Note: the PDK is modified. The flow below ran on IHP SG13G2 with a modified .lib file, in which the cells' delays, pin capacitances and power were randomly rescaled. The results are therefore not those of the original IHP SG13G2. The other PDK files (.lef, .gds, wire RC) are unchanged.

<file path="src/rtl/song_sequencer_pkg.sv">
// Shared definitions for the song sequencer: one-hot state encodings,
// default timing constants and a counter-width helper.
package song_sequencer_pkg;

    localparam int STATE_W = 4;

    localparam logic [STATE_W-1:0] ST_PAUSED  = 4'b0001;
    localparam logic [STATE_W-1:0] ST_PLAYING = 4'b0010;
    localparam logic [STATE_W-1:0] ST_FLUSH   = 4'b0100;
    localparam logic [STATE_W-1:0] ST_GAP     = 4'b1000;

    localparam int DEF_GAP_BEATS    = 48;
    localparam int DEF_FLUSH_CYCLES = 2;

    // Width able to hold 0..max_count; never narrower than one bit.
    function automatic int cnt_width(input int max_count);
        return (max_count < 1) ? 1 : $clog2(max_count + 1);
    endfunction

endpackage

</file>
<file path="src/rtl/song_sequencer_gap_timer.sv">
// Beat-strobed gap counter. expire pulses in the cycle whose beat brings the
// count up to GAP_BEATS, so the owner can leave the gap on the next edge.
module gap_timer
    import song_sequencer_pkg::*;
#(
    parameter int GAP_BEATS = DEF_GAP_BEATS
) (
    input  logic clk,
    input  logic reset,
    input  logic clear,
    input  logic enable,
    input  logic beat,
    output logic expire
);

    localparam int CW = cnt_width(GAP_BEATS);
    localparam logic [CW-1:0] TERM = CW'(GAP_BEATS);
    localparam logic [CW-1:0] LAST = CW'(GAP_BEATS - 1);

    logic [CW-1:0] count_q;

    // Saturates at TERM so a long stall in the gap can never wrap.
    always_ff @(posedge clk) begin
        if (reset || clear) begin
            count_q <= '0;
        end else if (enable && beat && (count_q != TERM)) begin
            count_q <= count_q + CW'(1);
        end
    end

    assign expire = enable && beat && (count_q == LAST);

endmodule

</file>
<file path="src/rtl/song_sequencer.sv">
// Play/pause and song-change controller between the button front-end and the
// song reader / note players. All outputs decode directly from state.
module song_sequencer
    import song_sequencer_pkg::*;
#(
    parameter int NUM_SONGS    = 4,
    parameter int SONG_W       = 2,
    parameter int GAP_BEATS    = DEF_GAP_BEATS,
    parameter int FLUSH_CYCLES = DEF_FLUSH_CYCLES,
    parameter bit LOOP         = 1'b1
) (
    input  logic              clk,
    input  logic              reset,
    input  logic              play_button,
    input  logic              next_button,
    input  logic              prev_button,
    input  logic              beat,
    input  logic              song_done,
    output logic              play,
    output logic [SONG_W-1:0] song,
    output logic              reset_player,
    output logic              in_gap
);

    localparam int FLUSH_W = cnt_width(FLUSH_CYCLES);
    localparam logic [FLUSH_W-1:0] FLUSH_LAST = FLUSH_W'(FLUSH_CYCLES - 1);
    localparam logic [SONG_W-1:0]  SONG_LAST  = SONG_W'(NUM_SONGS - 1);

    logic [STATE_W-1:0] state_q;
    logic [STATE_W-1:0] state_d;
    logic [STATE_W-1:0] resume_q;
    logic [STATE_W-1:0] resume_d;
    logic [SONG_W-1:0]  song_q;
    logic [SONG_W-1:0]  song_d;
    logic [SONG_W-1:0]  song_inc;
    logic [SONG_W-1:0]  song_dec;
    logic [SONG_W-1:0]  skip_song;
    logic [FLUSH_W-1:0] flush_q;
    logic               song_done_q;
    logic               done_evt;
    logic               skip;
    logic               gap_expire;

    assign song_inc  = (song_q == SONG_LAST) ? '0 : song_q + SONG_W'(1);
    assign song_dec  = (song_q == '0) ? SONG_LAST : song_q - SONG_W'(1);
    assign skip      = next_button || prev_button;
    assign skip_song = next_button ? song_inc : song_dec;
    assign done_evt  = song_done && !song_done_q;

    always_comb begin
        state_d  = state_q;
        resume_d = resume_q;
        song_d   = song_q;
        case (state_q)
            ST_PAUSED: begin
                if (skip) begin
                    song_d   = skip_song;
                    state_d  = ST_FLUSH;
                    resume_d = ST_PAUSED;
                end else if (play_button) begin
                    state_d = ST_PLAYING;
                end
            end
            ST_PLAYING: begin
                if (skip) begin
                    song_d   = skip_song;
                    state_d  = ST_FLUSH;
                    resume_d = ST_PLAYING;
                end else if (play_button) begin
                    state_d = ST_PAUSED;
                end else if (done_evt) begin
                    // Auto-advance; without LOOP the last song parks at song 0.
                    song_d   = song_inc;
                    state_d  = ST_FLUSH;
                    resume_d = (song_q == SONG_LAST && !LOOP) ? ST_PAUSED : ST_GAP;
                end
            end
            ST_FLUSH: begin
                if (flush_q == FLUSH_LAST) begin
                    state_d = (resume_q == ST_GAP && GAP_BEATS == 0) ? ST_PLAYING : resume_q;
                end
            end
            ST_GAP: begin
                if (skip) begin
                    song_d   = skip_song;
                    state_d  = ST_FLUSH;
                    resume_d = ST_PLAYING;
                end else if (play_button) begin
                    state_d = ST_PAUSED;
                end else if (gap_expire) begin
                    state_d = ST_PLAYING;
                end
            end
            default: state_d = ST_PAUSED;
        endcase
    end

    always_ff @(posedge clk) begin
        if (reset) begin
            state_q     <= ST_PAUSED;
            resume_q    <= ST_PAUSED;
            song_q      <= '0;
            flush_q     <= '0;
            song_done_q <= 1'b0;
        end else begin
            state_q     <= state_d;
            resume_q    <= resume_d;
            song_q      <= song_d;
            song_done_q <= song_done;
            flush_q     <= (state_q == ST_FLUSH && state_d == ST_FLUSH) ?
                           flush_q + FLUSH_W'(1) : '0;
        end
    end

    gap_timer #(
        .GAP_BEATS(GAP_BEATS)
    ) u_gap_timer (
        .clk   (clk),
        .reset (reset),
        .clear (state_q != ST_GAP),
        .enable(state_q == ST_GAP),
        .beat  (beat),
        .expire(gap_expire)
    );

    assign play         = (state_q == ST_PLAYING);
    assign reset_player = (state_q == ST_FLUSH);
    assign in_gap       = (state_q == ST_GAP);
    assign song         = song_q;

endmodule
</file>
<file path="config.mk">
export PLATFORM = ihp-sg13g2
export DESIGN_NAME = song_sequencer
export DESIGN_NICKNAME = d
export VERILOG_FILES = /design/src/rtl/song_sequencer_pkg.sv /design/src/rtl/song_sequencer_gap_timer.sv /design/src/rtl/song_sequencer.sv
export SDC_FILE = /design/constraint.sdc
export NUM_CORES = 1
export LEC_CHECK = 0
export BUFFER_PORTS_ARGS = -buffer_cell sg13g2_buf_1
export CAP_MARGIN = 0
export CORE_AREA = 18 18 81 84
export DETAILED_ROUTE_END_ITERATION = 16
export DIE_AREA = 0 0 99 102
export LIB_FILES = /design/modified/sg13g2_stdcell_typ_1p20V_25C.lib
export PLACE_DENSITY = 0.67
export SETUP_SLACK_MARGIN = 0.3
export SLEW_MARGIN = 20
export SYNTH_ARGS = -nofsm -noshare
export SYNTH_HDL_FRONTEND = slang
export SYNTH_SLANG_ARGS = --single-unit
</file>
<file path="constraint.sdc">
create_clock -name clk -period 1.9 [get_ports clk]
set_input_delay 0.38 -clock clk [delete_from_list [all_inputs] [get_ports clk]]
set_output_delay 0.38 -clock clk [all_outputs]
set_load 0.02 [all_outputs]
</file>
<file path="ihp-sg13g2_excerpts/config.mk">
# From ihp-sg13g2/config.mk (excerpt)
# The design's config.mk overrides what is set with ?=.
export DONT_USE_CELLS += \
sg13g2_lgcp_1 \
sg13g2_sighold \
sg13g2_slgcp_1 \
sg13g2_dfrbp_2
export IO_PLACER_V ?= Metal2
export IO_PLACER_H ?= Metal3
export MIN_ROUTING_LAYER    ?= Metal2
export MAX_ROUTING_LAYER    ?= Metal5
</file>
<file path="ihp-sg13g2_excerpts/tech.lef">
# From ihp-sg13g2/lef/sg13g2_tech.lef (excerpt)
LAYER Metal2
  TYPE ROUTING ;
  DIRECTION VERTICAL ;
  PITCH 0.48 ;
  WIDTH 0.20 ;
END Metal2
LAYER Metal3
  TYPE ROUTING ;
  DIRECTION HORIZONTAL ;
  PITCH 0.42 ;
  WIDTH 0.20 ;
END Metal3
LAYER Metal4
  TYPE ROUTING ;
  DIRECTION VERTICAL ;
  PITCH 0.48 ;
  WIDTH 0.20 ;
END Metal4
LAYER Metal5
  TYPE ROUTING ;
  DIRECTION HORIZONTAL ;
  PITCH 0.42 ;
  WIDTH 0.20 ;
END Metal5
# From ihp-sg13g2/lef/sg13g2_stdcell.lef (excerpt)
SITE CoreSite
  CLASS CORE ;
  SIZE 0.48 BY 3.78 ;
END CoreSite
</file>
<file path="ihp-sg13g2_excerpts/setRC.tcl">
# From ihp-sg13g2/setRC.tcl (excerpt)
# kohm/um and pF/um, for estimates until the routed wires are extracted.
set_layer_rc -layer Metal2 -resistance 2.53519E-03 -capacitance 1.69121E-04
set_layer_rc -layer Metal3 -resistance 1.54329E-03 -capacitance 1.82832E-04
set_layer_rc -layer Metal4 -resistance 6.31424E-04 -capacitance 1.66454E-04
set_layer_rc -layer Metal5 -resistance 6.84051E-04 -capacitance 8.57431E-05
set_wire_rc -signal -resistance 2.07259E-03 -capacitance 1.73072E-04
set_wire_rc -clock -resistance 2.48603E-03 -capacitance 1.44812E-04
</file>
<file path="ihp-sg13g2_excerpts/modified/cells.lib">
/* modified .lib (not the original values) */
/* Excerpt of the modified library that the flow read. Cells: for some kinds of gate, the type with
   the most instances after synthesis of the first run. Some cells of the worst setup path after
   synthesis of the first run are included. Delay tables are given for some arcs of that path, cut
   to the rows and columns near its slews and loads. Of an arc's conditions, only those that set its
   delay on the path are kept. The other tables are samples, cut to their first index points.
   Everything else is left out. */
/* /design/modified/sg13g2_stdcell_typ_1p20V_25C.lib (modified) */
library (sg13g2_stdcell_typ_1p20V_25C) {
  delay_model : table_lookup;
  capacitive_load_unit (1,pf);
  leakage_power_unit : "1pW";
  time_unit : "1ns";
  voltage_unit : "1V";
  nom_voltage : 1.2;
  power_lut_template (POWER_7x7ds1) {
    variable_1 : input_transition_time;
    variable_2 : total_output_net_capacitance;
  }
  lu_table_template (TIMING_DELAY_7x7ds1) {
    variable_1 : input_net_transition;
    variable_2 : total_output_net_capacitance;
  }
  power_lut_template (passive_POWER_7x1ds1) {
    variable_1 : input_transition_time;
  }
  cell (sg13g2_a21oi_1) {
    area : 9.072;
    cell_leakage_power : 78.9891;
    pin (Y) {
      direction : "output";
      function : "!((A1*A2)+B1)";
      timing () {
        related_pin : "B1";
        timing_sense : negative_unate;
        timing_type : combinational;
        when : "(A1 * !A2)";
        cell_fall (TIMING_DELAY_7x7ds1) {
          index_1 ("0.174, 0.3294, 0.6408");
          index_2 ("0.001, 0.0234, 0.039");
          values ( \
            "0.047296, 0.131766, 0.169394", \
            "0.0599791, 0.175743, 0.223938", \
            "0.076753, 0.240218, 0.305974" \
          );
        }
      }
    }
    pin (A1) {
      direction : "input";
      capacitance : 0.00452088;
    }
    pin (A2) {
      direction : "input";
      capacitance : 0.00457424;
    }
    pin (B1) {
      direction : "input";
      capacitance : 0.00431743;
    }
  }
  cell (sg13g2_a221oi_1) {
    area : 14.5152;
    pin (Y) {
      direction : "output";
      function : "!((A1*A2)+(B1*B2)+C1)";
      timing () {
        related_pin : "B1";
        timing_sense : negative_unate;
        timing_type : combinational;
        when : "(A1 * !A2 * B2 * !C1)";
        cell_rise (TIMING_DELAY_7x7ds1) {
          index_1 ("0.0186, 0.0966");
          index_2 ("0.001, 0.0234, 0.039");
          values ( \
            "0.0811203, 0.251797, 0.368719", \
            "0.103789, 0.277058, 0.394487" \
          );
        }
      }
    }
    pin (A1) {
      direction : "input";
      capacitance : 0.00444983;
    }
    pin (A2) {
      direction : "input";
      capacitance : 0.00450371;
    }
    pin (B1) {
      direction : "input";
      capacitance : 0.00438679;
    }
    pin (B2) {
      direction : "input";
      capacitance : 0.00453089;
    }
    pin (C1) {
      direction : "input";
      capacitance : 0.00428385;
    }
  }
  cell (sg13g2_and4_1) {
    area : 14.5152;
    cell_leakage_power : 164.062;
    pin (X) {
      direction : "output";
      function : "(A*B*C*D)";
      timing () {
        related_pin : "A";
        timing_sense : positive_unate;
        timing_type : combinational;
        cell_rise (TIMING_DELAY_7x7ds1) {
          index_1 ("0.0186, 0.0966, 0.174");
          index_2 ("0.001, 0.0234, 0.039");
          values ( \
            "0.0796481, 0.137655, 0.169553", \
            "0.100702, 0.159189, 0.19103", \
            "0.117897, 0.177026, 0.209079" \
          );
        }
      }
    }
    pin (A) {
      direction : "input";
      capacitance : 0.00341247;
    }
    pin (B) {
      direction : "input";
      capacitance : 0.00359394;
    }
    pin (C) {
      direction : "input";
      capacitance : 0.00358731;
    }
    pin (D) {
      direction : "input";
      capacitance : 0.00359878;
    }
  }
  cell (sg13g2_buf_16) {
    area : 45.36;
    cell_leakage_power : 900.504;
    pin (X) {
      direction : "output";
      function : "A";
      timing () {
        related_pin : "A";
        timing_sense : positive_unate;
        timing_type : combinational;
        cell_rise (TIMING_DELAY_7x7ds1) {
          index_1 ("0.0186, 0.0966, 0.174");
          index_2 ("0.001, 0.3744");
          values ( \
            "0.038619, 0.08966", \
            "0.0645909, 0.116455", \
            "0.0814379, 0.134694" \
          );
        }
      }
    }
    pin (A) {
      direction : "input";
      capacitance : 0.0177319;
    }
  }
  cell (sg13g2_dfrbpq_1) {
    area : 48.9888;
    cell_leakage_power : 449.254;
    pin (Q) {
      direction : "output";
      function : "IQ";
      timing () {
        related_pin : "CLK";
        timing_sense : non_unate;
        timing_type : rising_edge;
        cell_rise (TIMING_DELAY_7x7ds1) {
          index_1 ("0.0186, 0.0966");
          index_2 ("0.001, 0.0234");
          values ( \
            "0.10004, 0.141796", \
            "0.124085, 0.166209" \
          );
        }
      }
    }
    pin (CLK) {
      direction : "input";
      capacitance : 0.00332362;
      internal_power () {
        rise_power (passive_POWER_7x1ds1) {
          index_1 ("0.0186, 0.0966");
          values ( \
            "0.00894791, 0.00863501" \
          );
        }
      }
    }
    pin (D) {
      direction : "input";
      capacitance : 0.00170354;
    }
    pin (RESET_B) {
      direction : "input";
      capacitance : 0.00610399;
    }
    ff (IQ,IQN) {
      clear : "RESET_B'";
      clocked_on : "CLK";
      next_state : "D";
    }
  }
  cell (sg13g2_inv_1) {
    area : 5.4432;
    cell_leakage_power : 84.4243;
    pin (Y) {
      direction : "output";
      function : "!(A)";
      timing () {
        related_pin : "A";
        timing_sense : negative_unate;
        timing_type : combinational;
        cell_rise (TIMING_DELAY_7x7ds1) {
          index_1 ("0.0186, 0.0966");
          index_2 ("0.001, 0.0234");
          values ( \
            "0.0187139, 0.0772562", \
            "0.0362484, 0.115915" \
          );
        }
      }
    }
    pin (A) {
      direction : "input";
      capacitance : 0.00392841;
    }
  }
  cell (sg13g2_mux2_1) {
    area : 18.144;
    cell_leakage_power : 280.826;
    pin (X) {
      direction : "output";
      function : "(!S*A0)+(S*A1)";
      timing () {
        related_pin : "S";
        timing_sense : negative_unate;
        timing_type : combinational;
        when : "(A0 * !A1)";
        cell_rise (TIMING_DELAY_7x7ds1) {
          index_1 ("0.0186, 0.0966");
          index_2 ("0.001, 0.0234, 0.039");
          values ( \
            "0.106317, 0.17002, 0.210208", \
            "0.136954, 0.200752, 0.240954" \
          );
        }
      }
    }
    pin (A0) {
      direction : "input";
      capacitance : 0.00358691;
    }
    pin (A1) {
      direction : "input";
      capacitance : 0.00372115;
    }
    pin (S) {
      direction : "input";
      capacitance : 0.0065149;
    }
  }
  cell (sg13g2_nand2b_1) {
    area : 9.072;
    cell_leakage_power : 81.0293;
    pin (Y) {
      direction : "output";
      function : "!(!A_N*B)";
      timing () {
        related_pin : "A_N";
        timing_sense : positive_unate;
        timing_type : combinational;
        cell_rise (TIMING_DELAY_7x7ds1) {
          index_1 ("0.0186, 0.0966");
          index_2 ("0.001, 0.0234");
          values ( \
            "0.0546944, 0.123441", \
            "0.0897132, 0.159059" \
          );
        }
      }
    }
    pin (A_N) {
      direction : "input";
      capacitance : 0.00230945;
    }
    pin (B) {
      direction : "input";
      capacitance : 0.00311613;
    }
  }
  cell (sg13g2_nor2_1) {
    area : 7.2576;
    cell_leakage_power : 63.0219;
    pin (Y) {
      direction : "output";
      function : "!(A+B)";
      timing () {
        related_pin : "A";
        timing_sense : negative_unate;
        timing_type : combinational;
        cell_rise (TIMING_DELAY_7x7ds1) {
          index_1 ("0.0186, 0.0966");
          index_2 ("0.001, 0.0234");
          values ( \
            "0.0276856, 0.114125", \
            "0.043303, 0.134666" \
          );
        }
      }
      internal_power () {
        related_pin : "B";
        rise_power (POWER_7x7ds1) {
          index_1 ("0.0186, 0.0966");
          index_2 ("0.001, 0.0234, 0.039");
          values ( \
            "0.00221144, 0.00262507, 0.00262755", \
            "0.00212886, 0.0023743, 0.00240947" \
          );
        }
      }
    }
    pin (A) {
      direction : "input";
      capacitance : 0.00422655;
    }
    pin (B) {
      direction : "input";
      capacitance : 0.00405749;
    }
  }
  cell (sg13g2_o21ai_1) {
    area : 9.072;
    cell_leakage_power : 89.9144;
    pin (Y) {
      direction : "output";
      function : "!((A1+A2)*B1)";
      timing () {
        related_pin : "B1";
        timing_sense : negative_unate;
        timing_type : combinational;
        when : "(!A1 * A2)";
        cell_fall (TIMING_DELAY_7x7ds1) {
          index_1 ("0.0186, 0.0966, 0.174, 0.3294");
          index_2 ("0.001, 0.0234");
          values ( \
            "0.0296165, 0.121658", \
            "0.0497791, 0.159958", \
            "0.0604858, 0.192698", \
            "0.0741841, 0.243185" \
          );
        }
      }
      internal_power () {
        related_pin : "B1";
        rise_power (POWER_7x7ds1) {
          index_1 ("0.0186, 0.0966");
          index_2 ("0.001, 0.0234, 0.039");
          values ( \
            "0.00113925, 0.00148473, 0.0014796", \
            "0.00103608, 0.00132595, 0.00135217" \
          );
        }
      }
    }
    pin (A1) {
      direction : "input";
      capacitance : 0.00455159;
    }
    pin (A2) {
      direction : "input";
      capacitance : 0.00450981;
    }
    pin (B1) {
      direction : "input";
      capacitance : 0.004333;
    }
  }
  cell (sg13g2_or3_1) {
    area : 12.7008;
    cell_leakage_power : 114.608;
    pin (X) {
      direction : "output";
      function : "(A+B+C)";
      timing () {
        related_pin : "A";
        timing_sense : positive_unate;
        timing_type : combinational;
        cell_rise (TIMING_DELAY_7x7ds1) {
          index_1 ("0.0186, 0.0966");
          index_2 ("0.001, 0.0234");
          values ( \
            "0.0426072, 0.08725", \
            "0.0695917, 0.114495" \
          );
        }
      }
    }
    pin (A) {
      direction : "input";
      capacitance : 0.00303525;
    }
    pin (B) {
      direction : "input";
      capacitance : 0.00295733;
    }
    pin (C) {
      direction : "input";
      capacitance : 0.0028116;
    }
  }
  cell (sg13g2_tiehi) {
    area : 7.2576;
    cell_leakage_power : 39.4849;
    pin (L_HI) {
      direction : "output";
      function : "1";
    }
  }
  cell (sg13g2_xor2_1) {
    area : 14.5152;
    cell_leakage_power : 136.765;
    pin (X) {
      direction : "output";
      function : "(A^B)";
      timing () {
        related_pin : "A";
        timing_sense : non_unate;
        timing_type : combinational;
        cell_rise (TIMING_DELAY_7x7ds1) {
          index_1 ("0.0186, 0.0966");
          index_2 ("0.001, 0.0234, 0.039");
          values ( \
            "0.0622498, 0.202107, 0.297895", \
            "0.09258, 0.237193, 0.333293" \
          );
        }
      }
    }
    pin (A) {
      direction : "input";
      capacitance : 0.00626234;
    }
    pin (B) {
      direction : "input";
      capacitance : 0.00559781;
    }
  }
}
</file>
# results with the modified .lib
======== Use of the excerpt's cells after synthesis of the first run ========
instances and area
  cell              count  area of all instances (um^2)
  dfrbpq_1          18     881.8
  nor2_1            15     108.9
  o21ai_1           9      81.6
  a21oi_1           6      54.4
  xor2_1            5      72.6
  nand2b_1          5      45.4
  inv_1             4      21.8
  a221oi_1          3      43.5
  and4_1            2      29.0
  buf_16            1      45.4
  mux2_1            1      18.1
  or3_1             1      12.7
  tiehi             1      7.3
  other types (15)  38     390.1
  total             109    1,812.6

======== Worst setup path after synthesis of the first run, arc by arc ========
Ideal clock, no wire load.
start of the path
  path kind ............................... input to register
  arrival at the input port ............... 0.3800 ns
arcs
  cell      timing arc  transitions   slew at the input (ns)  fanout  load capacitance (pF)  cell delay (ns)
  nor2_1    A to Y      fall to rise  0.0000                  4       0.0164                 0.0826
  o21ai_1   B1 to Y     rise to fall  0.0990                  1       0.0044                 0.0669
  a221oi_1  B1 to Y     fall to rise  0.0505                  6       0.0253                 0.2764
  a21oi_1   B1 to Y     rise to fall  0.3223                  1       0.0065                 0.0872
  mux2_1    S to X      fall to rise  0.0794                  1       0.0017                 0.1322
end of the path
  data arrival time ....................... 1.0253 ns
  data required time ...................... 1.8248 ns
  slack ................................... 0.7996 ns

# results with the modified .lib
==> impl_metrics.tcl, run 1 <==
set metrics [dict create \
    status "completed" \
    timing.fmax_mhz 849 \
    antenna_found_initial 0 \
    path_class "input port to flop" \
    cts_setup_buffers 0 \
    seq_power_share_pct 64.2 \
    netSwitchingFraction_pct 24.3 \
    antenna_left 0 \
    dr.pass1.iters 4 \
    tritoncts "built" \
    worst_pin_slew_ns 0.395 \
    drc 0 \
    ctsResizeCount 0 \
    worst_setup_path_end_kind "flop" \
    drv_fanout 0 \
    clock_latency_ns 0.13 \
    path_max_fanout 6 \
    grt_overflow 0 \
    htreeDepth 2 \
    postCtsHoldBufs 0 \
    nNetsFinal 151 \
    viasPerCell 5.73 \
    hold_viol_final 0 \
    grt_use_total_pct 4.65 \
    root_buffer "buf_2" \
    cp.required_ns 1.96 \
    clock-skew-final_ns 0.00387 \
    fin_crit_ns 1.18 \
    antennaDiodeCount 0 \
    num_rows 17 \
    die_h_um 102 \
    fp.dieW_um 99 \
    ios 12 \
    syn_area_sq_um 1810 \
    cts_made_buffers 5 \
    p_int_mw 0.536 \
    yosysSeqAreaShare_pct 48.6 \
    area_growth_pct 11.3 \
    slew_headroom_pct 84.2 \
    setup_viol_count_final 0 \
    synth_seq_cells 18 \
    fin_crit_sh_pct 62.0 \
    p_per_area_nw_per_um2 351 \
    drv_slew 0 \
    dieArea_sq_um 10100 \
    synthCells 109 \
    yosys_warnings 1 \
    core_region_area_sq_um 4010 \
    combPwrFrac_pct 14.0 \
    power_leakage_nw 89.0 \
    rsz0062_at_grt "no" \
    grt_pass1_vias 860 \
    total_power_mw 0.708 \
    synth-xor-area-share_pct 5.61 \
    ir_worst_vdd_v 0.0137 \
    clk_pin_slew_worst_paths_ns 0.04 \
    wl_um 2950 \
    vias 825 \
    p_sw_mw 0.172 \
    dp_hpwl_um 2330 \
    drive_above_1_share_pct 6.25 \
    wl_per_cell_um 20.5 \
    synthMuxAreaShare_pct 1.00 \
    cts_buffer_depth 2 \
    worstPathArrival_ns 1.24 \
    startpoint_type "input port" \
    numClockSinks 18 \
    gp_congestion 0.470 \
    drt-initial-drc-count 87 \
    synth_compound_area_share_pct 9.91 \
    p_clk_share_pct 21.9 \
    grt_max_degree 9 \
    syn_area_per_cell_sq_um 16.6 \
    hold_class "flop to flop" \
    fill_cells 251 \
    port_buffers 11 \
    fin_setup_tns_ns 0 \
    drv_cap 0 \
    synth_comb_area_leader "simple AND/OR/NAND/NOR gates" \
    initial_core_util_pct 45.2 \
    synth.distinct_cells 28 \
    tap_cells 0 \
    synth-simple-area-share_pct 28.2 \
    grt_pass1_wl_um 5030 \
]
==> stage by stage <==
| stage | area, sq um | utilization (%) | setup WS [ns] | hold slack, ns | std cells |
|---|---|---|---|---|---|
| finish | 2020 | 50.3 | 0.722 | 0.174 | 144 |
| global route | 2020 | 50.3 | 0.670 | 0.188 | 144 |
| CTS | 2020 | 50.3 | 0.738 | 0.178 | 144 |
| detailed placement | 1960 | 48.9 | 0.597 | 0.170 | 137 |
| global placement | 1960 | 48.9 | 0.665 | 0.167 | 137 |
| floorplan | 1940 | - | 0.800 | 0.158 | 126 |
==> kinds of logic after synthesis <==
kind of cell	Yosys count
AND/OR/NAND/NOR	55
other	1
multiplexers	1
XOR/XNOR	7
buffers and inverters	9
AO/OA/AOI/OAI	18
flip-flops	18
==> Yosys cell counts, drive strengths merged <==
master / instances / share of area (%)
nor2b: 5 / 2.5
nor4: 4 / 2.4
nand4: 1 / 0.60
or3: 1 / 0.70
a21oi: 6 / 3.0
nand3b: 3 / 2.1
nor2: 15 / 6.0
nand2: 4 / 1.6
and2: 1 / 0.50
xnor2: 2 / 1.6
a221oi: 3 / 2.4
or2: 1 / 0.50
tiehi: 1 / 0.40
mux2: 1 / 1.0
buf: 3 / 4.2
dfrbpq: 18 / 49
and4: 2 / 1.6
o21ai: 9 / 4.5
inv: 6 / 2.0
nand2b: 6 / 3.3
nor3: 8 / 4.4
xor2: 5 / 4.0
nand3: 4 / 2.0
==> flip-flops by register name, indices dropped and copies added, names as in the netlist <==
signal,flops
song,2
u_gap_timer.count_q,6
flush_q,2
resume_q,3
song_done_q,1
state_q,4
==> layout make-up <==
type / instances / area (sq um) / area share, %
Clock buffer: 5 / 45.4 / 2.25
Clock inverter: 2 / 10.9 / 0.540
Inverter: 6 / 36.3 / 1.80
Multi-Input combinational cell: 81 / 811 / 40.2
Sequential cell: 18 / 882 / 43.7
Tie cell: 18 / 131 / 6.47
Timing Repair Buffer: 14 / 102 / 5.04
==> worst max-delay path, cell delays in order <==
cell and delay (ns):
buf_1 0.07, nor2_1 0.12, o21ai_1 0.08, a221oi_1 0.34, a21oi_1 0.10, mux2_1 0.14
==> layout by cell type (no fill, tap or decap), drive strengths merged, types with 2 or more instances in the layout <==
cell type   n
dfrbpq     18
o21ai       9
tiehi      18
buf        19
nor2b       5
xor2        5
inv         8
nor2       15
xnor2       2
nor4        4
nand2b      6
nand3b      3
nand3       4
nor3        8
and4        2
a21oi       6
nand2       4
a221oi      3
==> layer usage <==
metal / vias to the layer above / wire length [um] / global-route usage [%]
Metal2: 357 / 1670 / 12.1
Metal3: 25 / 1140 / 6.76
Metal1: 441 / - / -
Metal5: - / 8 / 0
Metal4: 2 / 137 / 0.329
==> power groups by stage <==
stage / clock (mW) / sequential (mW) / combinational (mW)
4_1_cts: 0.162 / 0.454 / 0.0987
3_3_place_gp: 0 / 0.459 / 0.0966
3_5_place_dp: 0 / 0.460 / 0.0987
6_report: 0.155 / 0.454 / 0.0990
5_1_grt: 0.178 / 0.456 / 0.111
2_1_floorplan: 0 / 0.462 / 0.0801
==> path summary, 6_finish.rpt <==
check                              from  slack [ns]               endpoint  cells past startpoint
setup / recovery            next_button        0.72   song[1]$_SDFFE_PP0P_                      6
setup reg to reg  state_q[2]$_SDFF_PP0_        0.80   song[1]$_SDFFE_PP0P_                      7
hold reg to reg   flush_q[0]$_SDFF_PP0_        0.17  flush_q[0]$_SDFF_PP0_                      1
hold / removal    flush_q[0]$_SDFF_PP0_        0.17  flush_q[0]$_SDFF_PP0_                      1
Power figures use the tool's default switching activity.
==> run 2: changes to the inputs <==
--- a/config.mk
+++ b/config.mk
@@ -11,7 +11,7 @@
 export DETAILED_ROUTE_END_ITERATION = 16
 export DIE_AREA = 0 0 99 102
 export LIB_FILES = /design/modified/sg13g2_stdcell_typ_1p20V_25C.lib
-export PLACE_DENSITY = 0.67
+export PLACE_DENSITY = 0.7
 export SETUP_SLACK_MARGIN = 0.3
 export SLEW_MARGIN = 20
 export SYNTH_ARGS = -nofsm -noshare
==> constraint.sdc (replaced) <==
create_clock -name clk -period 0.9 [get_ports clk]
set_input_delay 0.18 -clock clk [delete_from_list [all_inputs] [get_ports clk]]
set_output_delay 0.18 -clock clk [all_outputs]
set_load 0.02 [all_outputs]
# results with the modified .lib
==> run 2 against run 1 <==
Worst setup slack worse by 0.64 ns. Largest cell class is now multi-input combinational cells. Utilization rose by 15 points. Flip-flop and latch count stayed put. Largest power group unchanged. Global-route usage grew 1.3 points. Via count up 27%. First-iteration DRC count is 14% higher.
==> impl_metrics.tcl, run 2 (same netlist as run 1, synthesis figures left out) <==
set metrics [dict create \
    drive_above_1_share_pct 30.1 \
    timing.fmax_mhz 1220 \
    regMostFlops "u_gap_timer.count_q" \
    cts_made_buffers 5 \
    hold_class "input port to flop" \
    grt_overflow 0 \
    p_sw_mw 0.435 \
    hold_viol_final 0 \
    p_per_area_nw_per_um2 633 \
    rsz0062_at_grt "yes" \
    htreeDepth 2 \
    p_int_mw 1.22 \
    ir_worst_vdd_v 0.00807 \
    grt_use_total_pct 5.93 \
    fin_crit_ns 0.817 \
    antenna_found_initial 0 \
    finalWorstSetupSlack_ns 0.0834 \
    die_h_um 102 \
    final_core_utilization_pct 65.2 \
    combPwrFrac_pct 21.1 \
    vias 1045 \
    initial_core_util_pct 45.2 \
    nNetsFinal 190 \
    mostFrequentLayoutCells "buf_1 (34), tiehi (18), buf_2 (13), dfrbpq_1 (13)" \
    worstPathArrival_ns 0.87 \
    fin_setup_tns_ns 0 \
    tap_cells 0 \
    power_leakage_nw 75.3 \
    drv_slew 0 \
    grt_pass1_wl_um 6340 \
    mostFrequentLayoutCell "buf_1" \
    drv_fanout 0 \
    worst-r2r-setup-slack_ns 0.08 \
    grt_max_degree 9 \
    use_metal4_pct 0.611 \
    antenna_left 0 \
    numClockSinks 18 \
    dieArea_sq_um 10100 \
    clk_pin_slew_worst_paths_ns 0.05 \
    cp_slowest_cell "mux2_1" \
    grt_pass1_vias 983 \
    viasPerCell 5.71 \
    grtUsagemetal2_pct 17.0 \
    grtUsagemetal3_pct 7.25 \
    seq_power_share_pct 58.7 \
    drt-initial-drc-count 99 \
    gp_congestion 0.454 \
    drc 0 \
    p_clk_share_pct 20.2 \
    core_region_area_sq_um 4010 \
    critPathTopFamily "compound AO/OA/AOI/OAI gates" \
    worst_pin_slew_ns 0.220 \
    port_buffers 11 \
    cp.required_ns 0.96 \
    worstHoldStart "song_done" \
    wl_um 4060 \
    tritoncts "built" \
    grt.busiest_layer "Metal2" \
    largest_reg_flops 6 \
    hold_ws_ns 0.151 \
    cts_buffer_depth 2 \
    root_buffer "buf_2" \
    wl_per_cell_um 22.2 \
    num_rows 17 \
    worst_setup_path_end_kind "flop" \
    path_max_fanout 5 \
    netSwitchingFraction_pct 26.3 \
    drv_cap 0 \
    fin_crit_sh_pct 90.7 \
    postCtsHoldBufs 0 \
    startpoint_type "flop" \
    dp_hpwl_um 2480 \
    fp.dieW_um 99 \
    setup_viol_count_final 0 \
    dp_slack_ns 0.0145 \
    status "completed" \
    r2r_start "state_q[1]$_SDFF_PP0_" \
    crit_chain "nor2_2 > nand3_1 > buf_2 > inv_4 > a221oi_1 > a21oi_1 > mux2_1" \
    startpoint "state_q[1]$_SDFF_PP0_" \
    cp_num_buf_inv 2 \
    cpPeakStageDelay_ns 0.16 \
    reg_top3 "u_gap_timer.count_q (6), state_q (4), resume_q (3)" \
    antennaDiodeCount 0 \
    place_area_sq_um 2070 \
    fin_area_sq_um 2610 \
    clock-skew-final_ns 0.00561 \
    path_class "flop to flop" \
    dr.pass1.iters 4 \
    area_growth_pct 44.1 \
    ios 12 \
    slew_headroom_pct 91.2 \
    clock_latency_ns 0.14 \
]
==> run 2: cell types whose count changed in the layout (fill, tap and decap cells not counted), moves of 5 or more <==
| cell | change |
|---|---|
| buf_1 | +20 |
| buf_8 | +9 |
| buf_2 | +8 |
| nor2_1 | -8 |
| nor2_2 | +8 |
| dfrbpq_1 | -5 |
| dfrbpq_2 | +5 |
==> run 2: path summary, 6_finish.rpt <==
| check | end | depth (start not counted) |
|---|---|---|
| worst min register to register | flush_q[1]$_SDFF_PP0_ | 1 |
| worst max register to register | song[1]$_SDFFE_PP0P_ | 7 |
| worst max-delay path | song[1]$_SDFFE_PP0P_ | 7 |
| worst min-delay path | song_done_q$_SDFF_PP0_ | 2 |
==> run 2: layer usage <==
| layer | up-vias | wire [um] |
|---|---|---|
| Metal3 | 61 | 1310 |
| Metal2 | 461 | 2380 |
| Metal4 | 0 | 369 |
| Metal1 | 523 | - |
| Metal5 | - | 0 |
==> run 2: timing repair <==
item | CTS | global route
gates resized for setup | 38 | 8
pin swaps | 19 | 8
setup buffers | 24 | 3
cloned | 0 | 0
endpoints found under the setup margin | 19 | 20
==> run 2: through the flow <==
stage	cells	power [mW]
global route	183	1.73
finish	183	1.65
CTS	180	1.63
global placement	149	1.20
floorplan	126	1.15
detailed placement	149	1.20
==> run 2: final cells by class <==
cell class                 instances  area [sq um]
fill                             195          1400
multi-input combinational         81           925
sequential                        18           891
timing repair buffer              53           561
tie                               18           131
inverter                           6          49.0
clock buffer                       5          45.4
clock inverter                     2          10.9
==> run 2: power groups by stage <==
| stage | Clock (mW) | Sequential (mW) | Combinational, mW |
|---|---|---|---|
| CTS | 0.344 | 0.966 | 0.321 |
| finish | 0.334 | 0.972 | 0.349 |
| global route | 0.384 | 0.974 | 0.376 |
| detailed placement | 0 | 0.980 | 0.223 |
| floorplan | 0 | 0.979 | 0.172 |
| global placement | 0 | 0.978 | 0.218 |
==> run 3: changes to the inputs <==
--- a/config.mk
+++ b/config.mk
@@ -5,13 +5,14 @@
 export SDC_FILE = /design/constraint.sdc
 export NUM_CORES = 1
 export LEC_CHECK = 0
+export ABC_AREA = 1
 export BUFFER_PORTS_ARGS = -buffer_cell sg13g2_buf_1
 export CAP_MARGIN = 0
-export CORE_AREA = 18 18 81 84
+export CORE_UTILIZATION = 52
 export DETAILED_ROUTE_END_ITERATION = 16
-export DIE_AREA = 0 0 99 102
+export GPL_TIMING_DRIVEN = 0
 export LIB_FILES = /design/modified/sg13g2_stdcell_typ_1p20V_25C.lib
-export PLACE_DENSITY = 0.7
+export PLACE_DENSITY = 0.76
 export SETUP_SLACK_MARGIN = 0.3
 export SLEW_MARGIN = 20
 export SYNTH_ARGS = -nofsm -noshare
# results with the modified .lib
==> run 3 against run 2 <==
Critical path depth decreased by 1. Cell count rose by 22%. Maximum frequency up 4.8%. Total power is 6.4% higher. Cell area rose by 8.7%. Count of clock-buffer cells in the layout is the same. Sequential power up 2%. Highest routed layer unchanged. Largest cell class unchanged. Combinational power is 27% higher.
==> impl_metrics.tcl, run 3 <==
set metrics [dict create \
    drive_above_1_share_pct 37.9 \
    initial_core_util_pct 54.1 \
    drv_slew 0 \
    fin_area_sq_um 2840 \
    clock-skew-final_ns 0.00827 \
    top_layer "Metal4" \
    clock_latency_ns 0.13 \
    fin_setup_tns_ns 0 \
    path_max_fanout 4 \
    hold_end "flush_q[0]$_SDFF_PP0_" \
    synth_common_cells "nor2_1 (39), dfrbpq_1 (18), inv_1 (15), nor2b_1 (15), nor3_1 (15)" \
    gp_congestion 0.499 \
    reg_top3 "u_gap_timer.count_q (6), state_q (4), resume_q (3)" \
    status "completed" \
    root_buffer "buf_2" \
    metal4_length_um 230 \
    min_path_cells 1 \
    slew_headroom_pct 93.6 \
    wl_um 4230 \
    tritoncts "built" \
    clk_pin_slew_worst_paths_ns 0.04 \
    drt-initial-drc-count 100 \
    setup_viol_count_final 0 \
    place_area_sq_um 2250 \
    cp.required_ns 0.95 \
    synth_top_cell_area_share_pct 43.9 \
    final_core_utilization_pct 76.5 \
    dieArea_sq_um 9440 \
    fin_crit_ns 0.779 \
    r2r_start "u_gap_timer.count_q[5]$_SDFFE_PP0P_" \
    worst-r2r-setup-slack_ns 0.12 \
    p_per_area_nw_per_um2 620 \
    worst_setup_path_end_kind "flop" \
    dr.pass1.iters 4 \
    fin_crit_sh_pct 86.5 \
    grt_pass1_wl_um 6360 \
    yosysMostFrequentCell "nor2_1" \
    numClockSinks 18 \
    ir_worst_vdd_v 0.00557 \
    fill_cells 159 \
    tap_cells 0 \
    hold_ws_ns 0.181 \
    hold_class "flop to flop" \
    viasPerCell 5.12 \
    wl_per_cell_um 18.9 \
    power_leakage_nw 54.4 \
    r2r_end "u_gap_timer.count_q[0]$_SDFFE_PP0P_" \
    wl_metal3_um 1580 \
    worstPathArrival_ns 0.83 \
    yosys_warnings 1 \
    worstHoldStart "flush_q[0]$_SDFF_PP0_" \
    mostFrequentLayoutCells "nor2_1 (25), buf_1 (25), nor2_2 (19), buf_2 (19), tiehi (18)" \
    cts_buffer_depth 2 \
    nNetsFinal 231 \
    htreeDepth 2 \
    antenna_left 0 \
    core_region_area_sq_um 3720 \
    hold_viol_final 0 \
    postCtsHoldBufs 0 \
    cts_made_buffers 5 \
    wl_metal2_um 2420 \
    dp_hpwl_um 2590 \
    largest_reg_flops 6 \
    timing.fmax_mhz 1280 \
    grt_pass1_vias 1134 \
    grt_overflow 0 \
    total_power_mw 1.76 \
    ios 12 \
    grt_use_total_pct 6.23 \
    port_buffers 11 \
    die_h_um 97.2 \
    syn_area_per_cell_sq_um 13.0 \
    startpoint_type "flop" \
    drv_cap 0 \
    path_class "flop to flop" \
    fp.dieW_um 97.2 \
    rsz0062_at_grt "yes" \
    drc 0 \
    syn_area_sq_um 2010 \
    regMostFlops "u_gap_timer.count_q" \
    synth_seq_cells 18 \
    area_growth_pct 41.5 \
    grt_max_degree 9 \
    ys_top_cells_by_area "dfrbpq_1 (44%), nor2_1 (14%), nor2b_1 (6.8%), nor3_1 (6.8%), a21oi_1 (4.5%)" \
    synthFlopType "dfrbpq_1" \
    reg2regPathDepth 6 \
    drv_fanout 0 \
    vias 1147 \
    synth.distinct_cells 22 \
    yosysTopAreaCell "dfrbpq_1" \
    synthCells 154 \
    num_rows 16 \
    yosysSeqAreaShare_pct 43.9 \
    antennaDiodeCount 0 \
    antenna_found_initial 0 \
    worst_pin_slew_ns 0.160 \
]
-- run 3: kinds of logic (layout without fill, tap and decap cells) --
logic type	count (synthesis)	count (layout)	share of synthesized area, %
AO/OA/AOI/OAI	11	11	5.06
XOR/XNOR	3	3	2.17
buffers and inverters	20	73	6.32
flip-flops	18	18	43.9
other	1	18	0.361
AND/OR/NAND/NOR	101	101	42.2
-- run 3: worst max-delay path by stage --
| stage | startpoint | slack [ns] | end |
|---|---|---|---|
| 2_1_floorplan | state_q[0]$_SDFF_PP1_ | 0.17 | reset_player |
| 3_3_place_gp | next_button | 0.06 | state_q[1]$_SDFF_PP0_ |
| 3_5_place_dp | next_button | 0.05 | state_q[1]$_SDFF_PP0_ |
| 4_1_cts | state_q[0]$_SDFF_PP1_ | 0.16 | reset_player |
| 5_1_grt | u_gap_timer.count_q[5]$_SDFFE_PP0P_ | 0.06 | u_gap_timer.count_q[0]$_SDFFE_PP0P_ |
| 6_report | u_gap_timer.count_q[5]$_SDFFE_PP0P_ | 0.12 | u_gap_timer.count_q[0]$_SDFFE_PP0P_ |
-- run 3: layout make-up --
cell class,instances,area (sq um),area share (%)
tie,18,131,4.60
clock inverter,2,10.9,0.383
sequential,18,893,31.4
multi-input combinational,115,1140,40.3
timing repair buffer,46,463,16.3
inverter,18,123,4.34
clock buffer,5,45.4,1.60
buffer,2,30.8,1.09
-- run 3: where the power goes --
group / switching [mW] / internal (mW)
logic: 0.251 / 0.191
clock network: 0.201 / 0.126
registers: 0.0434 / 0.948
total: 0.495 / 1.27
-- run 3: timing repair --
item                                    in CTS  in global routing
gates resized for setup                     28                 27
endpoints found under the setup margin      20                 20
pin swaps                                   13                 13
setup buffers                               20                 14
-- run 3: critical path, stage by stage, from the launching register on --
cell	delay [ns]
dfrbpq_1	0.16
nand2_1	0.11
nor4_1	0.14
nor2b_2	0.07
buf_8	0.06
xnor2_1	0.12
nor2_1	0.04
-- run 3: routing by layer --
metal	vias to the layer above	track usage (%)
Metal5	-	0
Metal1	617	-
Metal4	0	0.372
Metal2	501	17.4
Metal3	29	8.47
-- run 3: through the flow --
stage	setup WS, ns	std cells
finish	0.121	224
global route	0.0556	224
CTS	0.157	210
detailed placement	0.0518	183
global placement	0.0596	182
floorplan	0.174	171
